### src/rtl/jtag_master.sv
// jtag_master: virtual JTAG initiator; runs TMS sequences and 1-32 bit LSB-first data shifts.
// Optional macro JTAG_MASTER_AUTO_RESET_EN: clock 5 TCK periods with TMS=1 after reset.
module jtag_master #(
    parameter int unsigned CLK_DIV = 4
) (
    input  logic        clk_i,
    input  logic        rst_ni,
    input  logic        cmd_valid_i,
    output logic        cmd_ready_o,
    input  logic        cmd_type_i,
    input  logic [4:0]  cmd_len_i,
    input  logic [31:0] cmd_data_i,
    input  logic        cmd_exit_i,
    output logic        rsp_valid_o,
    output logic [31:0] rsp_data_o,
    output logic        busy_o,
    output logic        v_tck_o,
    output logic        v_tms_o,
    output logic        v_tdi_o,
    input  logic        v_tdo_i
);
    localparam logic [7:0] DIV_LAST = 8'(CLK_DIV - 1);

    typedef enum logic [2:0] {IDLE, LOW, HIGH, DONE, INIT} state_e;

    state_e      state_q, state_d;
    logic [7:0]  cnt_q, cnt_d;
    logic [4:0]  idx_q, idx_d;
    logic [4:0]  next_idx;
    logic        type_q, type_d;
    logic [4:0]  len_q, len_d;
    logic [31:0] data_q, data_d;
    logic        exit_q, exit_d;
    logic [31:0] shift_q, shift_d;
    logic [31:0] rsp_q, rsp_d;
    logic        tms_q, tms_d;
    logic        tdi_q, tdi_d;
`ifdef JTAG_MASTER_AUTO_RESET_EN
    logic [2:0]  init_cnt_q, init_cnt_d;
    logic        init_hi_q, init_hi_d;
`endif

    // TMS/TDI are updated only on edges entering LOW, so they are stable through each HIGH phase.
    always_comb begin
        state_d  = state_q;
        cnt_d    = cnt_q;
        idx_d    = idx_q;
        next_idx = idx_q + 5'd1;
        type_d   = type_q;
        len_d    = len_q;
        data_d   = data_q;
        exit_d   = exit_q;
        shift_d  = shift_q;
        rsp_d    = rsp_q;
        tms_d    = tms_q;
        tdi_d    = tdi_q;
`ifdef JTAG_MASTER_AUTO_RESET_EN
        init_cnt_d = init_cnt_q;
        init_hi_d  = init_hi_q;
`endif
        case (state_q)
            IDLE: begin
                if (cmd_valid_i) begin
                    type_d  = cmd_type_i;
                    len_d   = cmd_len_i;
                    data_d  = cmd_data_i;
                    exit_d  = cmd_exit_i;
                    idx_d   = 5'd0;
                    shift_d = 32'd0;
                    cnt_d   = 8'd0;
                    state_d = LOW;
                    if (cmd_type_i) begin
                        tdi_d = cmd_data_i[0];
                        tms_d = cmd_exit_i && (cmd_len_i == 5'd0);
                    end else begin
                        tms_d = cmd_data_i[0];
                        tdi_d = 1'b0;
                    end
                end
            end
            LOW: begin
                if (cnt_q == DIV_LAST) begin
                    cnt_d          = 8'd0;
                    shift_d[idx_q] = v_tdo_i;
                    state_d        = HIGH;
                end else begin
                    cnt_d = cnt_q + 8'd1;
                end
            end
            HIGH: begin
                if (cnt_q == DIV_LAST) begin
                    cnt_d = 8'd0;
                    if (idx_q == len_q) begin
                        rsp_d   = shift_q;
                        state_d = DONE;
                    end else begin
                        idx_d   = next_idx;
                        state_d = LOW;
                        if (type_q) begin
                            tdi_d = data_q[next_idx];
                            tms_d = exit_q && (next_idx == len_q);
                        end else begin
                            tms_d = data_q[next_idx];
                            tdi_d = 1'b0;
                        end
                    end
                end else begin
                    cnt_d = cnt_q + 8'd1;
                end
            end
            DONE: begin
                state_d = IDLE;
            end
`ifdef JTAG_MASTER_AUTO_RESET_EN
            INIT: begin
                tms_d = 1'b1;
                tdi_d = 1'b0;
                if (cnt_q == DIV_LAST) begin
                    cnt_d     = 8'd0;
                    init_hi_d = !init_hi_q;
                    if (init_hi_q) begin
                        if (init_cnt_q == 3'd4) begin
                            state_d = IDLE;
                        end else begin
                            init_cnt_d = init_cnt_q + 3'd1;
                        end
                    end
                end else begin
                    cnt_d = cnt_q + 8'd1;
                end
            end
`endif
            default: begin
                state_d = IDLE;
            end
        endcase
    end

    always_ff @(posedge clk_i) begin
        if (!rst_ni) begin
`ifdef JTAG_MASTER_AUTO_RESET_EN
            state_q    <= INIT;
            init_cnt_q <= 3'd0;
            init_hi_q  <= 1'b0;
`else
            state_q    <= IDLE;
`endif
            cnt_q   <= 8'd0;
            idx_q   <= 5'd0;
            type_q  <= 1'b0;
            len_q   <= 5'd0;
            data_q  <= 32'd0;
            exit_q  <= 1'b0;
            shift_q <= 32'd0;
            rsp_q   <= 32'd0;
            tms_q   <= 1'b1;
            tdi_q   <= 1'b0;
        end else begin
`ifdef JTAG_MASTER_AUTO_RESET_EN
            init_cnt_q <= init_cnt_d;
            init_hi_q  <= init_hi_d;
`endif
            state_q <= state_d;
            cnt_q   <= cnt_d;
            idx_q   <= idx_d;
            type_q  <= type_d;
            len_q   <= len_d;
            data_q  <= data_d;
            exit_q  <= exit_d;
            shift_q <= shift_d;
            rsp_q   <= rsp_d;
            tms_q   <= tms_d;
            tdi_q   <= tdi_d;
        end
    end

    assign cmd_ready_o = (state_q == IDLE);
    assign busy_o      = (state_q != IDLE);
    assign rsp_valid_o = (state_q == DONE);
    assign rsp_data_o  = rsp_q;
    assign v_tms_o     = tms_q;
    assign v_tdi_o     = tdi_q;
`ifdef JTAG_MASTER_AUTO_RESET_EN
    assign v_tck_o     = (state_q == HIGH) || ((state_q == INIT) && init_hi_q);
`else
    assign v_tck_o     = (state_q == HIGH);
`endif

endmodule

### config.mk
export PLATFORM = asap7
export DESIGN_NAME = jtag_master
export DESIGN_NICKNAME = d
export VERILOG_FILES = /design/src/rtl/jtag_master.sv
export SDC_FILE = /design/constraint.sdc
export NUM_CORES = 1
export LEC_CHECK = 0
export BUFFER_PORTS_ARGS = -buffer_cell BUFx2_ASAP7_75t_R
export CAP_MARGIN = 20
export CORE_ASPECT_RATIO = 1.2
export CORE_MARGIN = 2.5
export CORE_UTILIZATION = 50
export CORNER = TC
export DETAILED_ROUTE_END_ITERATION = 8
export GPL_ROUTABILITY_DRIVEN = 0
export GPL_TIMING_DRIVEN = 0
export PLACE_DENSITY = 0.72
export SKIP_LAST_GASP = 1
export SYNTH_ARGS = -nofsm -noshare
export SYNTH_HDL_FRONTEND = slang
export SYNTH_SLANG_ARGS = --single-unit
### constraint.sdc
# times in ps, capacitances in fF
create_clock -name clk_i -period 400 [get_ports clk_i]
set_input_delay 40 -clock clk_i [delete_from_list [all_inputs] [get_ports clk_i]]
set_output_delay 40 -clock clk_i [all_outputs]
set_load 2 [all_outputs]
==> results of run 1 <==
## tightest hold or removal path: cells and delay by family
family,cells,cell delay [ps]
buffers and inverters,2,32
AOI/OAI and AO/OA,1,30
## worst paths after layout
check,cells past startpoint,start,end,slack (ps)
setup reg to reg,7,state_q[0],shift_q[13],84
hold reg to reg,2,v_tms_o,v_tms_o,72
hold / removal,3,cmd_data_i[19],data_q[19],5
setup / recovery,5,state_q[1],v_tck_o,74
## metal layers
metal  global-route usage  part of all wire  up-vias
M6                      0                 0        0
M3                 0.1549              0.52      341
M5                0.01919             0.027        0
M4                0.02680             0.089       58
M2                 0.1442              0.36     3636
M7                      0                 0        -
M1                      -                 -     2662
## flip-flops by register name (all words and copies together) (netlist names)
name,count
exit_q,1
len_q,5
rsp_data_o,32
state_q,2
shift_q,32
data_q,32
v_tms_o,1
idx_q,5
v_tdi_o,1
type_q,1
cnt_q,8
## power by group through the flow
stage	sequential, uW	combinational [uW]	clock [uW]
final	381	99.0	436
after global routing	381	104	449
after CTS	381	98.5	438
after detailed placement	391	92.0	0
after global placement	391	90.8	0
after floorplan	390	73.6	0
## metrics by stage
step	setup WS, ps	cells
after CTS	71.44	949
after global routing	61.12	950
after floorplan	102.9	695
after global placement	86.63	881
final	74.13	950
after detailed placement	84.84	881
## final cells by class
| class | instances | share of cell area |
|---|---|---|
| Clock inverter | 2 | 0.001353 |
| Multi-Input combinational cell | 456 | 0.4368 |
| Tap cell | 106 | 0.02868 |
| Buffer | 55 | 0.04938 |
| Inverter | 64 | 0.02624 |
| Sequential cell | 120 | 0.3247 |
| Timing Repair Buffer | 119 | 0.08049 |
| Clock buffer | 28 | 0.05235 |
## cell usage after synthesis, types with 2 or more instances
master	count
DFFHQNx1	120
NAND2x1	92
OA211x2	89
AO21x1	65
INVx1	62
AND2x2	36
BUFx2	34
AOI21x1	29
OAI21x1	18
OR2x2	18
AND3x1	16
NOR2x1	15
OA21x2	14
OR3x1	14
BUFx3	11
AND4x1	7
OR4x1	6
XOR2x2	6
BUFx6f	5
XNOR2x2	5
AND2x4	4
BUFx12f	4
OA22x2	4
AND5x2	2
AO221x1	2
INVx2	2
OA222x2	2
OA31x2	2
## cells by family (layout without fill, tap and decap cells)
family | count (synthesis) | after routing | synth area share
buf+inv | 119 | 268 | 0.09034
compound gates | 229 | 229 | 0.2804
flops | 120 | 120 | 0.3878
simple gates | 215 | 215 | 0.2199
xor+xnor | 12 | 12 | 0.02149
## what timing repair did
action | CTS | global route
setup buffers | 0 | 0
hold buffers | 38 | 1
endpoints found under the hold margin | 38 | 1
==> results by group, run 1 <==
Outcome
  – Status: finished clean

Drt
  – DRC: 0
  – DR WL M3: ~1000 um
  – M4 WL: 180 um
  – WL/cell: 2.123 um
  – Detailed-router iteration count before antenna repair: 4
  – Final WL: 2017 um
  – M2 WL: 733 um
  – DR iter-0 viols: 171
  – Vias per cell: 7.049
  – Antenna violation net count after detailed routing: 0
  – Via count: 6,697

Synth
  – Cell variety after synth: 39
  – Dominant cell type by area after synthesis: DFFHQNx1
  – Yosys top cell area share: 0.3878
  – Ys async rst share: 0
  – Synth warn: 1
  – Syn Area/Cell: 0.1298 sq um
  – Syn Inst Count: 695
  – Net count after synthesis: between 700 and 800
  – Synthesized area: about 90 sq um
  – Top FF cell, synth: DFFHQNx1
  – Ranking of synthesized cells by area: DFFHQNx1 39%, OA211x2 12%, NAND2x1 8.9%
  – Seq/Total Area, Yosys: 0.3878
  – Synth Register Bits: 120

STA
  – Final Hold Fails: 0
  – Clock Skew: 5.348 ps
  – Rel. slew slack: 0.7809
  – Minimum clock period: ~330 ps
  – RSZ-0062 raised after global routing: no
  – Slew Viols, Final: 0
  – Hold_ws: 5.259 ps
  – Setup_tns: 0 ps
  – Final period utilization: 0.8147
  – Final setup violating endpoints: 0
  – Slew at the pin with the worst max-slew slack: 70.12 ps
  – F_max: 3069 MHz

Power and ir drop
  – P_int: 714.4 uW
  – Lkg Pwr: between 0.1 and 0.15 uW
  – Combinational Power Share: 0.108
  – Pwr/cell area: 8496 mW/mm^2
  – Register share of total power: 0.416
  – Sw frac: 0.2197
  – Total power: 915.6 uW
  – Clk network pwr share: 0.476
  – Largest vdd supply drop: roughly 0.0029 V
  – Net Sw Power: 201.1 uW

Finish
  – Multi-input logic area: 47.08 sq um
  – Area growth, synth to finish: 19.46%
  – Fraction of layout instances using a drive strength above 1: 0.4656
  – Commonest non-fill, non-tap cell in the layout: BUFx2
  – Layout Nets: around 880
  – Final Core Density: 0.6171
  – Seq. cell area: 34.99 sq um
  – Diode count: 0
  – Commonest non-fill, non-tap cells in the layout: 153 x BUFx2, 120 x DFFHQNx1, 92 x NAND2x1
  – Final std cell area, no fill: 107.8 sq um
  – Fillers: 880

Critical path
  – Critical path endpoint category: output pin
  – Crit-path slowest cell: DFFHQNx1
  – Startpoint Class: flip-flop
  – Buf/Inv on CP: 4
  – Critical Path AT: about 290 ps
  – CP required: about 360 ps
  – Critical Path Max Stage Delay: 65 ps
  – Crit path kind: flip-flop to output pin
  – Delay-heaviest family, CP: buffers and inverters
  – CP cell instances: BUFx3 > INVx1 > AND2x2 > BUFx4 > BUFx2
  – CP max FO: 10

CTS
  – PostCTS Resize Cnt: 0
  – Clock Latency Late Sink: 84 ps
  – Root Buffer: BUFx4
  – CTS max path bufs: 2
  – # clock sinks: 120
  – CTS Buf Count: 17
  – H-tree depth: 4
  – Clock transition at path regs: approximately 14 ps
  – CTS tree: built

Global route
  – First-pass GRT wire length: 3173 um
  – Total Routing Usage GR: 0.07154
  – Overflow after GRT: 0
  – Largest net degree at the start of global routing: 17
  – Number of global-route vias before repair: 6,139

Floorplan
  – Die area: ~340 sq um
  – Ports: 81
  – FP Rows: between 50 and 60
  – Die W: ~17 um
  – Die Height: between 15 and 20 um
  – Core region area: 174.6 sq um
  – Starting Density: 0.5166

Placement
  – IO buf count: 80
  – Post-DP Area: 99.14 sq um
  – Dpl hpwl: 1548 um

Hold path
  – Hold Path Class: primary input to flip-flop

Flow run
  – Maxcap violations: 0
Power figures use the tool's default switching activity.
==> inputs of run 2 (changes only) <==
Clock period 400 ps to 315 ps, I/O delays scaled along.
==> results by group, run 2 (synthesis gave the netlist of run 1 again) <==
Hold path
  – Hold Path End: data_q[0] (was data_q[19])
  – Hold path cells: 3 (unchanged)
  – Worst hold start: cmd_data_i[0] (was cmd_data_i[19])
  – Hold Path Class: primary input to flip-flop (unchanged)

STA
  – Minimum clock period: 306.6 ps
  – Slew at the pin with the worst max-slew slack: 75.56 ps (was 70.12 ps)
  – RSZ-0062 raised after global routing: yes (was no)
  – Final period utilization: 0.9734
  – Final setup violating endpoints: 0 (unchanged)
  – Worst setup slack after layout: 8.366 ps (was 74.13 ps)
  – Clock Skew: 4.714 ps (was 5.348 ps)
  – Slew Viols, Final: 0 (unchanged)
  – Final Hold Fails: 0 (unchanged)
  – F_max: 3261 MHz
  – Rel. slew slack: 0.7639 (was 0.7809)

CTS
  – CTS tree: built (unchanged)
  – H-tree depth: 4 (unchanged)
  – CTS Buf Count: 17 (unchanged)
  – # clock sinks: 120 (unchanged)
  – CTS max path bufs: 2 (unchanged)
  – Clock transition at path regs: 14 ps (about the same)
  – Root Buffer: BUFx4 (unchanged)
  – Clock Latency Late Sink: 83 ps (was 84 ps)

Global route
  – Largest net degree at the start of global routing: 17 (unchanged)
  – First-pass GRT wire length: 3268 um (was 3173 um)
  – Overflow after GRT: 0 (unchanged)
  – Number of global-route vias before repair: 6,363 (was 6,139)
  – Total Routing Usage GR: 0.07353 (was 0.07154)

Finish
  – Final std cell area, no fill: 110.9 sq um (was 107.8 sq um)
  – Fraction of layout instances using a drive strength above 1: 0.4915 (was 0.4656)
  – Diode count: 0 (unchanged)
  – Fin cells: 991 (was 950)
  – Commonest non-fill, non-tap cells in the layout: 191 x BUFx2, 120 x DFFHQNx1, 92 x NAND2x1 (was 153 x BUFx2, 120 x DFFHQNx1, 92 x NAND2x1)
  – Area growth, synth to finish: 22.96% (was 19.46%)
  – Layout Nets: 917 (was 876)
  – Commonest non-fill, non-tap cell in the layout: BUFx2 (unchanged)

Placement
  – Post-DP Area: 99.14 sq um (unchanged)
  – Worst slack at placement: -0.1578 ps (was 84.84 ps)
  – IO buf count: 80 (unchanged)
  – Dpl hpwl: 1548 um (unchanged)
  – Placed cell count: 881 (unchanged)

Floorplan
  – Core region area: 174.6 sq um (unchanged)
  – Starting Density: 0.5166 (unchanged)
  – Die Height: 19.71 um (unchanged)
  – Ports: 81 (unchanged)
  – FP Rows: 53 (unchanged)
  – Die W: 17.26 um (unchanged)
  – Die area: 340.3 sq um (unchanged)

Critical path
  – Reg2Reg Depth: 7 (unchanged)
  – R2R Path Start: idx_q[1] (was state_q[0])
  – R2r setup slk: 8 ps (was 84 ps)
  – CP required: 390 ps (was 360 ps)
  – Critical Path AT: 382 ps (was 286 ps)
  – Crit path kind: flip-flop to flip-flop (was flip-flop to output pin)
  – Startpoint Class: flip-flop (unchanged)
  – Reg2reg end: v_tdi_o (was shift_q[13])
  – CP max FO: 10 (unchanged)
  – Critical path endpoint category: flip-flop (was output pin)

Drt
  – Vias per cell: 6.866 (was 7.049)
  – Antenna violation net count after detailed routing: 0 (unchanged)
  – DR iter-0 viols: 162 (was 171)
  – Final WL: 2056 um (was 2017 um)
  – Via count: 6,804 (was 6,697)
  – WL/cell: 2.075 um (was 2.123 um)
  – Detailed-router iteration count before antenna repair: 4 (unchanged)
  – DRC: 0 (unchanged)

Power and ir drop
  – P_int: 913.2 uW (was 714.4 uW)
  – Pwr/cell area: 10,560 mW/mm^2 (was 8496 mW/mm^2)
  – Combinational Power Share: 0.115 (was 0.108)
  – Lkg Pwr: 0.1116 uW (was 0.1081 uW)
  – Net Sw Power: 258.0 uW (was 201.1 uW)
  – Clk network pwr share: 0.472 (was 0.476)
  – Register share of total power: 0.413 (was 0.416)
  – Largest vdd supply drop: 0.003639 V (was 0.002906 V)
  – Sw frac: 0.2202 (was 0.2197)
  – Total power: 1171 uW (was 915.6 uW)

Flow run
  – Maxcap violations: 0 (unchanged)

Outcome
  – Status: finished clean (unchanged)
## run 2: cell count changes in the layout (fill, tap and decap cells not counted)
cell    previous run  this run
AND2x2            36        34
BUFx3             11        14
INVx2              2         3
BUFx2            153       191
AND2x4             4         6
INVx1             62        61
## run 2: worst max-delay path, cell delays in order, from the launching register on
cell and delay, ps:
DFFHQNx1 67, BUFx6f 33, NOR2x1 17, BUFx2 38, XNOR2x2 43, OA211x2 31, OA22x2 31, AO32x2 37
## run 2: power groups by stage
| stage | Sequential [uW] | Clock [uW] | Combinational (uW) |
|---|---|---|---|
| 3_3_place_gp | 497 | 0 | 115 |
| 4_1_cts | 484 | 556 | 133 |
| 3_5_place_dp | 497 | 0 | 117 |
| 5_1_grt | 484 | 571 | 140 |
| 2_1_floorplan | 495 | 0 | 93.4 |
| 6_report | 484 | 553 | 134 |
## run 2: final cells by class
cell class                 count  area (sq um)
buffer                        55         5.336
clock buffer                  28         5.642
clock inverter                 2        0.1458
fill                         860         63.70
inverter                      64         2.843
multi-input combinational    456         47.20
sequential                   120         34.99
tap                          106         3.091
timing repair buffer         160         11.69
## run 2: worst max-delay path by stage
| stage | start | endpoint | slack, ps | cells after the start |
|---|---|---|---|---|
| after floorplan | state_q[1] | cnt_q[6] | 18 | 7 |
| after global placement | state_q[0] | rsp_data_o[30] | 2 | 7 |
| after detailed placement | state_q[0] | rsp_data_o[28] | -0.2 | 7 |
| after CTS | state_q[0] | rsp_data_o[28] | 0.006 | 7 |
| after global routing | state_q[0] | cnt_q[4] | -0.5 | 6 |
| final | idx_q[1] | v_tdi_o | 8 | 7 |
## run 2: what timing repair did
| action | in CTS | in global routing |
|---|---|---|
| setup endpoints to repair | 1 | 56 |
| gates cloned | 0 | 0 |
| resized for setup | 0 | 4 |
| setup buffers | 1 | 1 |
| hold endpoints to repair | 40 | 1 |
| hold buffers | 77 | 1 |
## run 2: layer usage
metal,track usage,routed length (um)
M7,0,0
M6,0,0
M5,0.01955,54
M4,0.02634,180
M3,0.1621,1081
M2,0.1460,739
## run 2: per-stage QoR
step | hold WS (ps) | util | setup TNS (ps)
floorplan | 50.90 | - | 0
global placement | 67.21 | 0.5677 | 0
detailed placement | 67.37 | 0.5677 | -0.1578
CTS | 1.959 | 0.6335 | 0
global route | 0.7024 | 0.6352 | -0.4942
finish | 5.106 | 0.6352 | 0
